This run uses the ASAP7 PDK with modified .lib files. The gates' delay, capacitance and power values were changed, so the results differ from those of the original ASAP7. The other PDK files (.lef, .gds, wire RC) are unchanged.

--- src/rtl/hv_gen_sequencer_if.sv ---
// HV generator sequencer bus: upstream launch, generator stream, encoder tags.
// master = sequencer side, slave = surrounding fabric / testbench.
interface hv_gen_sequencer_if #(
  parameter int CH_W = 7
);
  logic            fin_valid;
  logic            fin_ready;
  logic            gen_fin_valid;
  logic            gen_fin_ready;
  logic            gen_valid;
  logic            gen_ready;
  logic            enc_valid;
  logic            enc_ready;
  logic [1:0]      mod_id;
  logic [CH_W-1:0] chan_idx;
  logic            first_chan;
  logic            last_chan;
  logic            last_mod;
  logic            sample_done;
  logic [2:0]      inflight;
  logic            busy;
  logic            err_underflow;
  logic [15:0]     stall_cycles;

  modport master (
    input  fin_valid, gen_fin_ready, gen_valid,
    input  enc_ready, sample_done,
    output fin_ready, gen_fin_valid, gen_ready,
    output enc_valid, mod_id, chan_idx,
    output first_chan, last_chan, last_mod,
    output inflight, busy, err_underflow,
    output stall_cycles
  );

  modport slave (
    output fin_valid, gen_fin_ready, gen_valid,
    output enc_ready, sample_done,
    input  fin_ready, gen_fin_valid, gen_ready,
    input  enc_valid, mod_id, chan_idx,
    input  first_chan, last_chan, last_mod,
    input  inflight, busy, err_underflow,
    input  stall_cycles
  );
endinterface

--- src/rtl/hv_gen_sequencer.sv ---
// HV generator sequencer: launches samples, tags GSR/ECG/EEG beats, limits
// in-flight samples. Ports: clk, rst (sync, high), bus (master modport).
// HV_SEQ_PERF_EN builds the stall_cycles counter; else it reads 0.
module hv_gen_sequencer #(
  parameter int GSR_NUM_CH   = 32,
  parameter int ECG_NUM_CH   = 77,
  parameter int EEG_NUM_CH   = 105,
  parameter int CH_W         = 7,
  parameter int MAX_INFLIGHT = 2
) (
  input  logic clk,
  input  logic rst,
  hv_gen_sequencer_if.master bus
);

  typedef enum logic [1:0] {
    IDLE, GSR, ECG, EEG
  } state_t;

  localparam logic [CH_W-1:0] GSR_LAST = CH_W'(GSR_NUM_CH - 1);
  localparam logic [CH_W-1:0] ECG_LAST = CH_W'(ECG_NUM_CH - 1);
  localparam logic [CH_W-1:0] EEG_LAST = CH_W'(EEG_NUM_CH - 1);
  localparam logic [2:0]      MAX_IF   = 3'(MAX_INFLIGHT);

  state_t          state, state_nx;
  logic [CH_W-1:0] chan_q, chan_nx;
  logic [2:0]      infl_q, infl_nx;
  logic            err_q, err_nx;
  logic [1:0]      mod;
  logic [CH_W-1:0] lim;
  logic            idle, can_launch, launch;
  logic            beat, last_c;

  always_ff @(posedge clk) begin
    if (rst) begin
      state  <= IDLE;
      chan_q <= '0;
      infl_q <= '0;
      err_q  <= 1'b0;
    end else begin
      state  <= state_nx;
      chan_q <= chan_nx;
      infl_q <= infl_nx;
      err_q  <= err_nx;
    end
  end

  // Modality is a pure decode of the streaming state.
  always_comb begin
    mod = 2'd0;
    lim = GSR_LAST;
    unique case (state)
      ECG: begin
        mod = 2'd1;
        lim = ECG_LAST;
      end
      EEG: begin
        mod = 2'd2;
        lim = EEG_LAST;
      end
      default: begin
        mod = 2'd0;
        lim = GSR_LAST;
      end
    endcase
  end

  assign idle       = (state == IDLE);
  assign can_launch = idle && (infl_q < MAX_IF);
  assign launch     = bus.fin_valid && can_launch
                      && bus.gen_fin_ready;
  assign beat       = bus.gen_valid && !idle
                      && bus.enc_ready;
  assign last_c     = (chan_q == lim);

  always_comb begin
    state_nx = state;
    chan_nx  = chan_q;
    infl_nx  = infl_q;
    err_nx   = err_q;
    if (launch) begin
      state_nx = GSR;
      chan_nx  = '0;
    end else if (beat) begin
      if (last_c) begin
        chan_nx = '0;
        unique case (state)
          GSR:     state_nx = ECG;
          ECG:     state_nx = EEG;
          default: state_nx = IDLE;
        endcase
      end else begin
        chan_nx = chan_q + 1'b1;
      end
    end
    // A retire coinciding with a launch leaves the count unchanged.
    if (launch && !bus.sample_done) begin
      infl_nx = infl_q + 1'b1;
    end else if (!launch && bus.sample_done) begin
      if (infl_q != 3'd0) infl_nx = infl_q - 1'b1;
      else                err_nx  = 1'b1;
    end
  end

  assign bus.fin_ready     = bus.gen_fin_ready && can_launch;
  assign bus.gen_fin_valid = bus.fin_valid && can_launch;
  assign bus.enc_valid     = bus.gen_valid && !idle;
  assign bus.gen_ready     = bus.enc_ready && !idle;
  assign bus.mod_id        = mod;
  assign bus.chan_idx      = chan_q;
  assign bus.first_chan    = (chan_q == '0);
  assign bus.last_chan     = last_c;
  assign bus.last_mod      = last_c && (mod == 2'd2);
  assign bus.inflight      = infl_q;
  assign bus.busy          = !idle;
  assign bus.err_underflow = err_q;

`ifdef HV_SEQ_PERF_EN
  logic [15:0] stall_q;

  always_ff @(posedge clk) begin
    if (rst) begin
      stall_q <= '0;
    end else if (launch) begin
      stall_q <= '0;
    end else if (!idle && bus.gen_valid
                 && !bus.enc_ready
                 && stall_q != 16'hFFFF) begin
      stall_q <= stall_q + 1'b1;
    end
  end

  assign bus.stall_cycles = stall_q;
`else
  assign bus.stall_cycles = 16'h0000;
`endif

endmodule
--- src/flat_wrapper.sv ---
// flat-port wrapper written by rule: the top's interface ports become plain ports
module hv_gen_sequencer_flat 
#(
  parameter int GSR_NUM_CH   = 32,
  parameter int ECG_NUM_CH   = 77,
  parameter int EEG_NUM_CH   = 105,
  parameter int CH_W         = 7,
  parameter int MAX_INFLIGHT = 2
)
  (clk, rst, bus_fin_valid, bus_gen_fin_ready, bus_gen_valid, bus_enc_ready, bus_sample_done, bus_fin_ready, bus_gen_fin_valid, bus_gen_ready, bus_enc_valid, bus_mod_id, bus_chan_idx, bus_first_chan, bus_last_chan, bus_last_mod, bus_inflight, bus_busy, bus_err_underflow, bus_stall_cycles);
  hv_gen_sequencer_if #(.CH_W(CH_W)) bus_i ();
  input  logic clk;
  input  logic rst;
  input wire logic [$bits(bus_i.fin_valid)-1:0] bus_fin_valid;
  input wire logic [$bits(bus_i.gen_fin_ready)-1:0] bus_gen_fin_ready;
  input wire logic [$bits(bus_i.gen_valid)-1:0] bus_gen_valid;
  input wire logic [$bits(bus_i.enc_ready)-1:0] bus_enc_ready;
  input wire logic [$bits(bus_i.sample_done)-1:0] bus_sample_done;
  output wire logic [$bits(bus_i.fin_ready)-1:0] bus_fin_ready;
  output wire logic [$bits(bus_i.gen_fin_valid)-1:0] bus_gen_fin_valid;
  output wire logic [$bits(bus_i.gen_ready)-1:0] bus_gen_ready;
  output wire logic [$bits(bus_i.enc_valid)-1:0] bus_enc_valid;
  output wire logic [$bits(bus_i.mod_id)-1:0] bus_mod_id;
  output wire logic [$bits(bus_i.chan_idx)-1:0] bus_chan_idx;
  output wire logic [$bits(bus_i.first_chan)-1:0] bus_first_chan;
  output wire logic [$bits(bus_i.last_chan)-1:0] bus_last_chan;
  output wire logic [$bits(bus_i.last_mod)-1:0] bus_last_mod;
  output wire logic [$bits(bus_i.inflight)-1:0] bus_inflight;
  output wire logic [$bits(bus_i.busy)-1:0] bus_busy;
  output wire logic [$bits(bus_i.err_underflow)-1:0] bus_err_underflow;
  output wire logic [$bits(bus_i.stall_cycles)-1:0] bus_stall_cycles;
  assign bus_i.fin_valid = bus_fin_valid;
  assign bus_i.gen_fin_ready = bus_gen_fin_ready;
  assign bus_i.gen_valid = bus_gen_valid;
  assign bus_i.enc_ready = bus_enc_ready;
  assign bus_i.sample_done = bus_sample_done;
  assign bus_fin_ready = bus_i.fin_ready;
  assign bus_gen_fin_valid = bus_i.gen_fin_valid;
  assign bus_gen_ready = bus_i.gen_ready;
  assign bus_enc_valid = bus_i.enc_valid;
  assign bus_mod_id = bus_i.mod_id;
  assign bus_chan_idx = bus_i.chan_idx;
  assign bus_first_chan = bus_i.first_chan;
  assign bus_last_chan = bus_i.last_chan;
  assign bus_last_mod = bus_i.last_mod;
  assign bus_inflight = bus_i.inflight;
  assign bus_busy = bus_i.busy;
  assign bus_err_underflow = bus_i.err_underflow;
  assign bus_stall_cycles = bus_i.stall_cycles;
  hv_gen_sequencer #(.GSR_NUM_CH(GSR_NUM_CH), .ECG_NUM_CH(ECG_NUM_CH), .EEG_NUM_CH(EEG_NUM_CH), .CH_W(CH_W), .MAX_INFLIGHT(MAX_INFLIGHT)) u_core (.clk(clk), .rst(rst), .bus(bus_i));
endmodule
--- config.mk ---
export PLATFORM = asap7
export DESIGN_NAME = hv_gen_sequencer_flat
export DESIGN_NICKNAME = d
export VERILOG_FILES = /design/src/rtl/hv_gen_sequencer_if.sv /design/src/rtl/hv_gen_sequencer.sv /design/src/flat_wrapper.sv
export SDC_FILE = /design/constraint.sdc
export NUM_CORES = 1
export LEC_CHECK = 0
export ABC_AREA = 1
export BUFFER_PORTS_ARGS = -buffer_cell BUFx2_ASAP7_75t_R
export CAP_MARGIN = 20
export CORE_ASPECT_RATIO = 0.7
export CORE_MARGIN = 2
export CORE_UTILIZATION = 53
export CORNER = WC
export CTS_CLUSTER_SIZE = 8
export DETAILED_ROUTE_END_ITERATION = 8
export PLACE_DENSITY = 0.85
export SLEW_MARGIN = 20
export SYNTH_ARGS = -nofsm -noshare
export SYNTH_HDL_FRONTEND = slang
export SYNTH_SLANG_ARGS = --single-unit
export TNS_END_PERCENT = 100
export WC_NLDM_LIB_FILES = /design/modified/asap7sc7p5t_AO_RVT_SS_nldm_211120.lib /design/modified/asap7sc7p5t_INVBUF_RVT_SS_nldm_220122.lib /design/modified/asap7sc7p5t_OA_RVT_SS_nldm_211120.lib /design/modified/asap7sc7p5t_SIMPLE_RVT_SS_nldm_211120.lib /design/modified/asap7sc7p5t_SEQ_RVT_SS_nldm_220123.lib
--- constraint.sdc ---
# times in ps, capacitances in fF
create_clock -name clk -period 775 [get_ports clk]
set_clock_uncertainty 10 [all_clocks]
set_input_delay 77.5 -clock clk [delete_from_list [all_inputs] [get_ports clk]]
set_output_delay 77.5 -clock clk [all_outputs]
set_load 10 [all_outputs]
--- asap7_excerpts/config.mk ---
# From asap7/config.mk (excerpt)
# The design's config.mk overrides what is set with ?=.
export DONT_USE_CELLS          = *x1p*_ASAP7* *xp*_ASAP7*
export DONT_USE_CELLS          += SDF* ICG*
export IO_PLACER_H             ?= M4
export IO_PLACER_V             ?= M5
export MIN_ROUTING_LAYER       ?= M2
export MIN_CLK_ROUTING_LAYER   ?= M4
export MAX_ROUTING_LAYER       ?= M7
--- asap7_excerpts/tech.lef ---
# From asap7/lef/asap7_tech_1x_201209.lef (excerpt)
LAYER M2
  TYPE ROUTING ;
  DIRECTION HORIZONTAL ;
  WIDTH 0.018 ;
  PITCH 0.045 0.036 ;
END M2
LAYER M3
  TYPE ROUTING ;
  DIRECTION VERTICAL ;
  PITCH 0.036 ;
  WIDTH 0.018 ;
END M3
LAYER M4
  TYPE ROUTING ;
  DIRECTION HORIZONTAL ;
  PITCH 0.048 ;
  WIDTH 0.024 ;
END M4
LAYER M5
  TYPE ROUTING ;
  DIRECTION VERTICAL ;
  PITCH 0.048 ;
  WIDTH 0.024 ;
END M5
LAYER M6
  TYPE ROUTING ;
  DIRECTION HORIZONTAL ;
  PITCH 0.064 ;
  WIDTH 0.032 ;
END M6
LAYER M7
  TYPE ROUTING ;
  DIRECTION VERTICAL ;
  PITCH 0.064 ;
  WIDTH 0.032 ;
  TYPE ROUTING ;
  DIRECTION VERTICAL ;
END M7
# From asap7/lef/asap7sc7p5t_28_R_1x_220121a.lef (excerpt)
SITE asap7sc7p5t
  CLASS CORE ;
  SIZE 0.054 BY 0.270 ;
END asap7sc7p5t
--- asap7_excerpts/setRC.tcl ---
# From asap7/setRC.tcl (excerpt)
# kohm/um and fF/um, for estimates until the routed wires are extracted.
set_layer_rc -layer M2 -resistance 4.62311E-02 -capacitance 1.84542E-01
set_layer_rc -layer M3 -resistance 3.63251E-02 -capacitance 1.53955E-01
set_layer_rc -layer M4 -resistance 2.03083E-02 -capacitance 1.89434E-01
set_layer_rc -layer M5 -resistance 1.93005E-02 -capacitance 1.71593E-01
set_layer_rc -layer M6 -resistance 1.18619E-02 -capacitance 1.76146E-01
set_layer_rc -layer M7 -resistance 1.25311E-02 -capacitance 1.47030E-01
set_wire_rc -signal -resistance 3.23151E-02 -capacitance 1.73323E-01
set_wire_rc -clock -resistance 5.13971E-02 -capacitance 1.44549E-01
--- asap7_excerpts/modified/cells.lib ---
/* Modified .lib (not the original ASAP7 values) */
/* Excerpt of the modified library that the flow read. It holds, for a selection of cell families,
   the type with the most total area after synthesis. Some cells of the worst setup path after
   layout are included. Some of that path's arcs have their delay table, with only the index points
   near the path's slews and loads. Further tables are examples, with their first few index points
   only. All files have the units and conditions of the first. Other cells, attributes and tables
   are omitted. */
/* /design/modified/asap7sc7p5t_AO_RVT_SS_nldm_211120.lib (modified) */
library (asap7sc7p5t_AO_RVT_SS_nldm_211120) {
  delay_model : table_lookup;
  capacitive_load_unit (1,ff);
  leakage_power_unit : "1pW";
  time_unit : "1ps";
  voltage_unit : "1V";
  nom_voltage : 0.63;
  lu_table_template (delay_template_7x7_x1) {
    variable_1 : input_net_transition;
    variable_2 : total_output_net_capacitance;
  }
  cell (AOI21x1_ASAP7_75t_R) {
    area : 0.11664;
    leakage_power () {
      value : 1302.31;
    }
    pin (Y) {
      direction : output;
      function : "(!A1 * !B) + (!A2 * !B)";
      timing () {
        related_pin : "A1";
        timing_sense : negative_unate;
        timing_type : combinational;
        cell_rise (delay_template_7x7_x1) {
          index_1 ("5, 10");
          index_2 ("0.36, 0.72");
          values ( \
            "13.4898, 16.243", \
            "14.8214, 17.5946" \
          );
        }
      }
    }
    pin (A1) {
      direction : input;
      capacitance : 1.1324;
      rise_capacitance : 1.12289;
      fall_capacitance : 1.1324;
    }
    pin (A2) {
      direction : input;
      capacitance : 0.973887;
      rise_capacitance : 0.973887;
      fall_capacitance : 0.971413;
    }
    pin (B) {
      direction : input;
      capacitance : 1.17298;
      rise_capacitance : 1.17298;
      fall_capacitance : 1.17066;
    }
  }
}
/* /design/modified/asap7sc7p5t_INVBUF_RVT_SS_nldm_220122.lib (modified) */
library (asap7sc7p5t_INVBUF_RVT_SS_nldm_211120) {
  lu_table_template (delay_template_7x7_x1) {
    variable_1 : input_net_transition;
    variable_2 : total_output_net_capacitance;
  }
  power_lut_template (power_template_7x7_x1) {
    variable_1 : input_transition_time;
    variable_2 : total_output_net_capacitance;
  }
  cell (BUFx2_ASAP7_75t_R) {
    area : 0.0729;
    leakage_power () {
      value : 1527.58;
    }
    pin (Y) {
      direction : output;
      function : "A";
      timing () {
        related_pin : "A";
        timing_sense : positive_unate;
        timing_type : combinational;
        cell_rise (delay_template_7x7_x1) {
          index_1 ("20, 40");
          index_2 ("2.88, 5.76, 11.52, 23.04");
          values ( \
            "27.0812, 34.5267, 48.9181, 77.4089", \
            "32.3368, 39.7893, 54.1161, 82.6141" \
          );
        }
      }
      internal_power () {
        related_pin : "A";
        rise_power (power_template_7x7_x1) {
          index_1 ("5, 10");
          index_2 ("1.44, 2.88, 5.76");
          values ( \
            "0.10407, 0.10881, 0.11252", \
            "0.102631, 0.107212, 0.110962" \
          );
        }
      }
    }
    pin (A) {
      direction : input;
      capacitance : 0.58754;
      rise_capacitance : 0.58754;
      fall_capacitance : 0.587395;
    }
  }
  cell (INVx1_ASAP7_75t_R) {
    area : 0.04374;
    leakage_power () {
      value : 551.583;
    }
    pin (Y) {
      direction : output;
      function : "!A";
    }
    pin (A) {
      direction : input;
      capacitance : 0.538252;
      rise_capacitance : 0.538252;
      fall_capacitance : 0.537644;
    }
  }
  cell (INVx2_ASAP7_75t_R) {
    area : 0.05832;
    pin (Y) {
      direction : output;
      function : "!A";
      timing () {
        related_pin : "A";
        timing_sense : negative_unate;
        timing_type : combinational;
        cell_fall (delay_template_7x7_x1) {
          index_1 ("20, 40, 80");
          index_2 ("2.88, 5.76");
          values ( \
            "19.4832, 27.621", \
            "26.4858, 36.5517", \
            "36.2278, 50.2355" \
          );
        }
      }
    }
    pin (A) {
      direction : input;
      capacitance : 1.0317;
      rise_capacitance : 1.0317;
      fall_capacitance : 1.03011;
    }
  }
}
/* /design/modified/asap7sc7p5t_OA_RVT_SS_nldm_211120.lib (modified) */
library (asap7sc7p5t_OA_RVT_SS_nldm_211120) {
  lu_table_template (delay_template_7x7_x1) {
    variable_1 : input_net_transition;
    variable_2 : total_output_net_capacitance;
  }
  cell (OAI21x1_ASAP7_75t_R) {
    area : 0.11664;
    leakage_power () {
      value : 1641.92;
    }
    pin (Y) {
      direction : output;
      function : "(!A1 * !A2) + (!B)";
      timing () {
        related_pin : "A1";
        timing_sense : negative_unate;
        timing_type : combinational;
        cell_rise (delay_template_7x7_x1) {
          index_1 ("5, 10");
          index_2 ("0.72, 1.44");
          values ( \
            "18.1345, 23.746", \
            "19.8275, 25.4123" \
          );
        }
      }
    }
    pin (A1) {
      direction : input;
      capacitance : 1.1105;
      rise_capacitance : 1.1105;
      fall_capacitance : 1.09996;
    }
    pin (A2) {
      direction : input;
      capacitance : 0.944316;
      rise_capacitance : 0.944316;
      fall_capacitance : 0.942299;
    }
    pin (B) {
      direction : input;
      capacitance : 1.26096;
      rise_capacitance : 1.25997;
      fall_capacitance : 1.26096;
    }
  }
}
/* /design/modified/asap7sc7p5t_SIMPLE_RVT_SS_nldm_211120.lib (modified) */
library (asap7sc7p5t_SIMPLE_RVT_SS_nldm_211120) {
  lu_table_template (delay_template_7x7_x1) {
    variable_1 : input_net_transition;
    variable_2 : total_output_net_capacitance;
  }
  power_lut_template (power_template_7x7_x1) {
    variable_1 : input_transition_time;
    variable_2 : total_output_net_capacitance;
  }
  cell (AND2x2_ASAP7_75t_R) {
    area : 0.08748;
    leakage_power () {
      value : 1332.49;
    }
    pin (Y) {
      direction : output;
      function : "(A * B)";
      internal_power () {
        related_pin : "B";
        rise_power (power_template_7x7_x1) {
          index_1 ("5, 10, 20");
          index_2 ("1.44, 2.88, 5.76");
          values ( \
            "0.129129, 0.134755, 0.139752", \
            "0.12755, 0.132803, 0.137937", \
            "0.124247, 0.129113, 0.13396" \
          );
        }
      }
    }
    pin (A) {
      direction : input;
      capacitance : 0.407221;
      rise_capacitance : 0.407221;
      fall_capacitance : 0.39781;
    }
    pin (B) {
      direction : input;
      capacitance : 0.446253;
      rise_capacitance : 0.445798;
      fall_capacitance : 0.446253;
    }
  }
  cell (AND3x1_ASAP7_75t_R) {
    area : 0.08748;
    pin (Y) {
      direction : output;
      function : "(A * B * C)";
      timing () {
        related_pin : "C";
        timing_sense : positive_unate;
        timing_type : combinational;
        cell_rise (delay_template_7x7_x1) {
          index_1 ("20, 40");
          index_2 ("1.44, 2.88");
          values ( \
            "35.0961, 43.3925", \
            "38.1726, 46.452" \
          );
        }
      }
    }
    pin (A) {
      direction : input;
      capacitance : 0.499288;
      rise_capacitance : 0.497812;
      fall_capacitance : 0.499288;
    }
    pin (B) {
      direction : input;
      capacitance : 0.465131;
      rise_capacitance : 0.465131;
      fall_capacitance : 0.456805;
    }
    pin (C) {
      direction : input;
      capacitance : 0.464412;
      rise_capacitance : 0.464412;
      fall_capacitance : 0.454478;
    }
  }
  cell (NAND2x1_ASAP7_75t_R) {
    area : 0.08748;
    leakage_power () {
      value : 601.741;
    }
    pin (Y) {
      direction : output;
      function : "(!A) + (!B)";
    }
    pin (A) {
      direction : input;
      capacitance : 0.961895;
      rise_capacitance : 0.961895;
      fall_capacitance : 0.928117;
    }
    pin (B) {
      direction : input;
      capacitance : 0.961422;
      rise_capacitance : 0.961326;
      fall_capacitance : 0.961422;
    }
  }
  cell (NAND2x2_ASAP7_75t_R) {
    area : 0.1458;
    pin (Y) {
      direction : output;
      function : "(!A) + (!B)";
      timing () {
        related_pin : "A";
        timing_sense : negative_unate;
        timing_type : combinational;
        cell_rise (delay_template_7x7_x1) {
          index_1 ("10, 20, 40");
          index_2 ("1.44, 2.88");
          values ( \
            "24.1999, 31.2596", \
            "29.4295, 36.4174", \
            "39.2896, 47.3469" \
          );
        }
      }
    }
    pin (A) {
      direction : input;
      capacitance : 1.86287;
      rise_capacitance : 1.86287;
      fall_capacitance : 1.79954;
    }
    pin (B) {
      direction : input;
      capacitance : 1.98739;
      rise_capacitance : 1.98739;
      fall_capacitance : 1.98499;
    }
  }
  cell (NOR2x1_ASAP7_75t_R) {
    area : 0.08748;
    leakage_power () {
      value : 1244.33;
    }
    pin (Y) {
      direction : output;
      function : "(!A * !B)";
      timing () {
        related_pin : "A";
        timing_sense : negative_unate;
        timing_type : combinational;
        cell_rise (delay_template_7x7_x1) {
          index_1 ("5, 10");
          index_2 ("0.72, 1.44, 2.88");
          values ( \
            "19.662, 26.2187, 39.1888", \
            "21.9633, 28.5686, 41.592" \
          );
        }
      }
    }
    pin (A) {
      direction : input;
      capacitance : 1.08124;
      rise_capacitance : 1.05006;
      fall_capacitance : 1.08124;
    }
    pin (B) {
      direction : input;
      capacitance : 1.099;
      rise_capacitance : 1.099;
      fall_capacitance : 1.09702;
    }
  }
  cell (OR2x2_ASAP7_75t_R) {
    area : 0.08748;
    leakage_power () {
      value : 1968.6;
    }
    pin (Y) {
      direction : output;
      function : "(A) + (B)";
      timing () {
        related_pin : "B";
        timing_sense : positive_unate;
        timing_type : combinational;
        cell_rise (delay_template_7x7_x1) {
          index_1 ("5, 10, 20");
          index_2 ("1.44, 2.88, 5.76");
          values ( \
            "26.4548, 32.0374, 42.1549", \
            "28.3994, 33.9057, 44.0899", \
            "32.1301, 37.6822, 47.7995" \
          );
        }
      }
    }
    pin (A) {
      direction : input;
      capacitance : 0.454113;
      rise_capacitance : 0.446057;
      fall_capacitance : 0.454113;
    }
    pin (B) {
      direction : input;
      capacitance : 0.467348;
      rise_capacitance : 0.467348;
      fall_capacitance : 0.466382;
    }
  }
  cell (TIELOx1_ASAP7_75t_R) {
    area : 0.04374;
    leakage_power () {
      value : 1.68032;
    }
    pin (L) {
      direction : output;
      function : "0";
    }
  }
  cell (XOR2x1_ASAP7_75t_R) {
    area : 0.17496;
    leakage_power () {
      value : 1978.91;
    }
    pin (Y) {
      direction : output;
      function : "(A * !B) + (!A * B)";
      timing () {
        related_pin : "A";
        timing_sense : positive_unate;
        timing_type : combinational;
        when : "!B";
        cell_rise (delay_template_7x7_x1) {
          index_1 ("5, 10, 20");
          index_2 ("0.72, 1.44");
          values ( \
            "28.9835, 34.857", \
            "31.0836, 36.9546", \
            "35.2884, 41.0896" \
          );
        }
      }
    }
    pin (A) {
      direction : input;
      capacitance : 1.78763;
      rise_capacitance : 1.78763;
      fall_capacitance : 1.76691;
    }
    pin (B) {
      direction : input;
      capacitance : 1.79739;
      rise_capacitance : 1.79739;
      fall_capacitance : 1.73846;
    }
  }
}
/* /design/modified/asap7sc7p5t_SEQ_RVT_SS_nldm_220123.lib (modified) */
library (asap7sc7p5t_SEQ_RVT_SS_nldm_220123) {
  lu_table_template (delay_template_7x7) {
    variable_1 : input_net_transition;
    variable_2 : total_output_net_capacitance;
  }
  power_lut_template (passive_power_template_7x1) {
    variable_1 : input_transition_time;
  }
  cell (DFFHQNx1_ASAP7_75t_R) {
    area : 0.2916;
    leakage_power () {
      value : 1763.01;
    }
    pin (QN) {
      direction : output;
      function : "IQN";
      timing () {
        related_pin : "CLK";
        timing_sense : non_unate;
        timing_type : rising_edge;
        cell_rise (delay_template_7x7) {
          index_1 ("20, 40");
          index_2 ("1.44, 2.88, 5.76");
          values ( \
            "62.329, 71.8391, 87.8872", \
            "67.4956, 77.0055, 93.0506" \
          );
        }
      }
    }
    pin (CLK) {
      direction : input;
      capacitance : 0.442172;
      rise_capacitance : 0.442101;
      fall_capacitance : 0.442172;
      internal_power () {
        when : "(!D * !QN)";
        fall_power (passive_power_template_7x1) {
          index_1 ("5, 10");
          values ( \
            "0.392633, 0.390803" \
          );
        }
      }
    }
    pin (D) {
      direction : input;
      capacitance : 0.519479;
      rise_capacitance : 0.519479;
      fall_capacitance : 0.51347;
    }
    ff (IQN,IQNN) {
      clocked_on : "CLK";
      next_state : "!D";
    }
  }
}
# results with the modified .lib
After elaboration in Yosys (flattened, before gate mapping). Index checks and enable logic that the tools add are counted.

$add $sub $neg: 3. Multipliers: 0. Div/mod/pow operators: 0. Order comparisons: 1. Equality and inequality tests: 5. Shift-type cells: 0. Mux-type cells: 10. Bitwise operators: 2. Reductions and logical operators: 25.

Operators by type and width (count): one-hot mux 7 bit (2 select lines) (1); logical AND 1 bit (10); 2-to-1 mux 3 bit (3); one-hot mux 2 bit (2 select lines) (2); nonzero test 2 bit (4); adder 7 x 1 -> 7 bit, second input constant (1); equality test 7 bit (1); logical NOT 7 bit (1); 2-to-1 mux 7 bit (1); equality test 2 bit, second input constant (3); AND reduction 2 bit (3); adder 3 x 1 -> 3 bit, second input constant (1); logical NOT 1 bit (3); less-than comparator 3 x 2 -> 1 bit, second input constant (1); 2-to-1 mux 1 bit (3); AND reduction 3 bit (1); nonzero test 3 bit (1); subtractor 3 x 1 -> 3 bit, second input constant (1); equality test 2 x 1 -> 1 bit, second input constant (1); logical NOT 2 bit (1); inverter 1 bit (2); OR reduction 2 bit (1).

Register bits after elaboration: 13. Latch bits: 0. RAM bits: 0. ROM bits: 0. Input bits: 7. Output and inout port bits: 37. Logic and storage cells: 51. Memories: 0.

Longest topological paths before layout.
Word-level depth: 8. Gate-level depth with buffers: 9. Gate-level depth less buffers: 8.

Worst setup path after synthesis. No wires, ideal clock.

Path kind: flip-flop to output port. Start point: register u_core.chan_q[1] (netlist: u_core.bus.chan_idx[1]). End point: output port bus_last_mod. Arrival: 297.4 ps. Required time: 687.5 ps. Setup slack: 390.1 ps. Stages on the path, launching flop included: 6. Buffers on the path: 0. Path through: DFFHQNx1 > INVx2 > AND2x2 > AND2x2 > OR2x2 > AND3x1.

Longest elaborated chain between the ends: 2.

RTL lines: start, declared (line hv_gen_sequencer.sv:26) `logic [CH_W-1:0] chan_q, chan_nx;`; start signal, assigned (line hv_gen_sequencer.sv:42) `chan_q <= chan_nx;`; equality test 7 bit (line hv_gen_sequencer.sv:74) `assign last_c = (chan_q == lim);`; logical AND 1 bit (line hv_gen_sequencer.sv:113) `assign bus.last_mod = last_c && (mod == 2'd2);`; end, declared (line flat_wrapper.sv:27) `output wire logic [$bits(bus_i.last_mod)-1:0] bus_last_mod;`.

Every way passes these cells.

Worst setup path after layout.
Start point: register u_core.state[1]. End point: output port bus_last_chan.

Longest elaborated chain between the ends: 3. Elaborated cells on any way between the ends: 4.

RTL lines: start, declared (line hv_gen_sequencer.sv:25) `state_t state, state_nx;`; start signal, assigned (line hv_gen_sequencer.sv:41) `state <= state_nx;`; equality test 2 bit (line hv_gen_sequencer.sv:52) `unique case (state)`; one-hot mux 7 bit (2 select lines) (*) (line hv_gen_sequencer.sv:52); equality test 7 bit (*) (line hv_gen_sequencer.sv:74); end, declared (line flat_wrapper.sv:26) `output wire logic [$bits(bus_i.last_chan)-1:0] bus_last_chan;`.

Mark *: on every way between the ends. The rest lies on a longest branch, timed or not.

The excerpt's cells in the synthesized netlist.
Instances and area: DFFHQNx1 (count 13, area 3.791 sq um); AND2x2 (count 21, area 1.837 sq um); AND3x1 (count 19, area 1.662 sq um); BUFx2 (count 16, area 1.166 sq um); INVx1 (count 21, area 0.919 sq um); AOI21x1 (count 7, area 0.816 sq um); INVx2 (count 7, area 0.408 sq um); OAI21x1 (count 3, area 0.350 sq um); NAND2x1 (count 2, area 0.175 sq um); OR2x2 (count 2, area 0.175 sq um); XOR2x1 (count 1, area 0.175 sq um); NAND2x2 (count 1, area 0.146 sq um); NOR2x1 (count 1, area 0.087 sq um); TIELOx1 (count 1, area 0.044 sq um); types not in the excerpt (13) (count 23, area 2.712 sq um); all cells (count 138, area 14.463 sq um).

Cell delays on the worst setup path of the routed design. Extracted parasitics: loads include the wires, and delays are computed at the effective capacitance, not at the whole load.

Path kind: flip-flop to output port. Clock arrival at the launching flip-flop: 48.4 ps.

Arc by arc: DFFHQNx1 (arc CLK->QN, edges rise->rise, input wire delay 0.0 ps, input slew 31.0 ps, fanout 3, load 2.67 fF, cell delay 73.2 ps, arrival at the output 121.6 ps); INVx2 (arc A->Y, edges rise->fall, input wire delay 0.1 ps, input slew 42.9 ps, fanout 5, load 4.37 fF, cell delay 32.1 ps, arrival at the output 153.9 ps); NAND2x2 (arc A->Y, edges fall->rise, input wire delay 0.8 ps, input slew 38.0 ps, fanout 3, load 2.21 fF, cell delay 42.5 ps, arrival at the output 197.1 ps); AND2x2 (arc B->Y, edges rise->rise, input wire delay 0.0 ps, input slew 45.1 ps, fanout 1, load 0.48 fF, cell delay 29.6 ps, arrival at the output 226.8 ps); OR2x2 (arc B->Y, edges rise->rise, input wire delay 0.0 ps, input slew 10.3 ps, fanout 3, load 2.16 fF, cell delay 31.2 ps, arrival at the output 258.0 ps); AND3x1 (arc C->Y, edges rise->rise, input wire delay 0.1 ps, input slew 23.4 ps, fanout 3, load 2.07 fF, cell delay 39.2 ps, arrival at the output 297.3 ps); BUFx2 (arc A->Y, edges rise->rise, input wire delay 0.2 ps, input slew 33.1 ps, fanout 1, load 10.35 fF, cell delay 48.5 ps, arrival at the output 346.0 ps).

Arrival: 347.6 ps. Required time: 687.5 ps. Setup slack: 339.9 ps.

# results with the modified .lib
==> reports/results.ini <==
[critical_path]
worstPathMaxFanout = 5
reg2reg_slack_ps = 414
r2r-end = u_core.bus.chan_idx[6]$_SDFFE_PP0P_
reg2reg_from = u_core.state[0]$_SDFFE_PP0P_
start_kind = flip-flop
worst-setup-path-type = flip-flop to primary output
critPathRequiredTime_ps = 688
cp-end-kind = primary output
rr_worst_depth = 8
arrival_ps = 348

[pwr]
p_leak_nw = 171
p_per_area_mw_per_mm2 = 2870
ir_drop_uv = 699
p_total_mw = 0.0485

[grt]
grt_overflow = 0
grt_pass1_vias = 1025
grt_max_degree = 9
grt_use_total = 0.0465
grt_pass1_wl_um = 494

[floorplan]
dieHeight_um = 8.37
fp.dieW_um = 10.2
num_rows = 15
start_util = 0.580
design.core.area_um2 = 24.9
die_area_um2 = 85.7
io_pins = 44

[logic_synthesis]
syn_avg_cell_area_um2 = 0.105
synth_top_cell_area_share = 0.262
yosysWarningCount = 1
netlist_area_um2 = 14.5
synth_seq_cells = 13
synthCells = 138
yosys.cell_types.count = 27
synth_area_leaders = DFFHQNx1 26%, AND2x2 13%, AND3x1 11%, BUFx2 8.1%, INVx1 6.4%
seq_area_frac_synth = 0.262
synth_top_area_cell = DFFHQNx1

[hold_path]
min_from = rst
holdPathStages = 2
hold_class = input pin to flip-flop
hold_end = u_core.state[0]$_SDFFE_PP0P_

[clocking]
insertion_delay_ps = 49
root_buffer = BUFx2
cts-resized-gates = 0
cts_tree = done
cts_made_buffers = 3
cts_setup_buffers = 0
ctsHoldBuffers = 0
numClockSinks = 13
ctsHtreeMaxLevel = 1
clkTransAtPathRegs_ps = 31
clockBufferDepth = 2

[place]
portBuffers = 27
gp_congestion = 0.508
postPlaceCellArea_um2 = 16.5
place_hpwl_um = 276

[routing]
via_per_inst = 5.62
vias = 1095
wl_m2_um = 122
drt_wl_total_um = 322
highest_layer = M5
wl_per_cell_um = 1.65
wl_m3_um = 130
remaining_drc_errors = 0
wl_m4_um = 52
firstDrtPassIters = 3
ant_nets = 0
drt_iter0_markers = 28

[final_layout]
syn2layout_area_growth_pct = 16.8
drive_above_1_share = 0.448
nets = 173
final_cell_mix = 30 x BUFx2, 21 x INVx1, 21 x AND2x2, 19 x AND3x1, 16 x TIELOx1
n_antenna_cell = 0
stdcell_area_um2 = 16.9
layout_commonest_cell = BUFx2

[status]
outcome = complete, no violations

[sta]
worst_pin_slew_ps = 102
slew_headroom = 0.681
fin_setup_tns_ps = 0
fmax_mhz = 2300
report.final.hold_viol_count = 0
drv_slew = 0
period_share = 0.561
rsz0062_at_grt = false
fin_crit_ps = 435
finalSetupViolCount = 0

[flow_run]
max_cap_violations = 0

registers in the layout, indices dropped and copies added, names as in the netlist:
name                      flops
u_core.bus.chan_idx           7
u_core.bus.inflight           3
u_core.bus.err_underflow      1
u_core.state                  2
cells in the mapped netlist, drive strengths merged:
cell,count
AND3,23
AOI21,7
OAI21,3
OR3,1
NOR2,1
AND2,22
NAND2,3
OA21,3
AND4,2
AO21,4
BUF,19
INV,31
AND5,1
DFFHQN,13
AO31,1
OR2,2
XOR2,1
TIELO,1
per-stage QoR:
step	setup WS, ps	utilization	cells	hold slack [ps]
floorplan	390	-	153	63.1
global placement	406	0.661	191	87.2
detailed placement	399	0.661	191	87.6
CTS	341	0.678	195	32.1
global route	329	0.678	195	30.8
finish	340	0.678	195	33.1
critical path: stages (launching register included):
cell	delay, ps
DFFHQNx1	73
INVx2	32
NAND2x2	42
AND2x2	30
OR2x2	31
AND3x1	39
BUFx2	48
final cells by class:
cell class	count	area [um^2]
tie	16	0.700
timing repair buffer	27	1.97
tap	30	0.875
clock buffer	4	0.423
sequential	13	3.79
fill	142	8.03
multi-input combinational	74	7.58
inverter	31	1.56
logic make-up (layout without fill, tap and decap cells):
logic type | count (synthesis) | in the layout | share of synthesized area
XOR/XNOR | 1 | 1 | 0.0121
AO/OA/AOI/OAI | 18 | 18 | 0.142
AND/OR/NAND/NOR | 55 | 55 | 0.370
flip-flops | 13 | 13 | 0.262
buffers and inverters | 50 | 62 | 0.211
other | 1 | 16 | 0.00302
power breakdown:
part	total (mW)	leakage, nW	internal [mW]	switching [mW]
sequential	0.0160	18.9	0.0150	0.000991
combinational	0.0213	146	0.00526	0.0159
clock	0.0112	5.73	0.00557	0.00560
how the worst max path moves through the flow:
stage / from / end / slack, ps / cells past startpoint
after floorplan: u_core.bus.chan_idx[1]$_SDFFE_PP0P_ / bus_last_mod / 390 / 5
after global placement: u_core.state[1]$_SDFFE_PP0P_ / bus_last_chan / 406 / 6
after detailed placement: u_core.state[1]$_SDFFE_PP0P_ / bus_last_chan / 399 / 6
after CTS: u_core.state[1]$_SDFFE_PP0P_ / bus_last_chan / 341 / 6
after global routing: u_core.state[1]$_SDFFE_PP0P_ / bus_last_chan / 329 / 6
final: u_core.state[1]$_SDFFE_PP0P_ / bus_last_chan / 340 / 6
metal layers:
layer,track usage,up-vias
M1,-,449
M6,0,0
M4,0.0408,21
M2,0.0939,555
M3,0.0803,70
M7,0,-
M5,0.0150,0
Note: power is estimated with default switching activity, not from simulation.
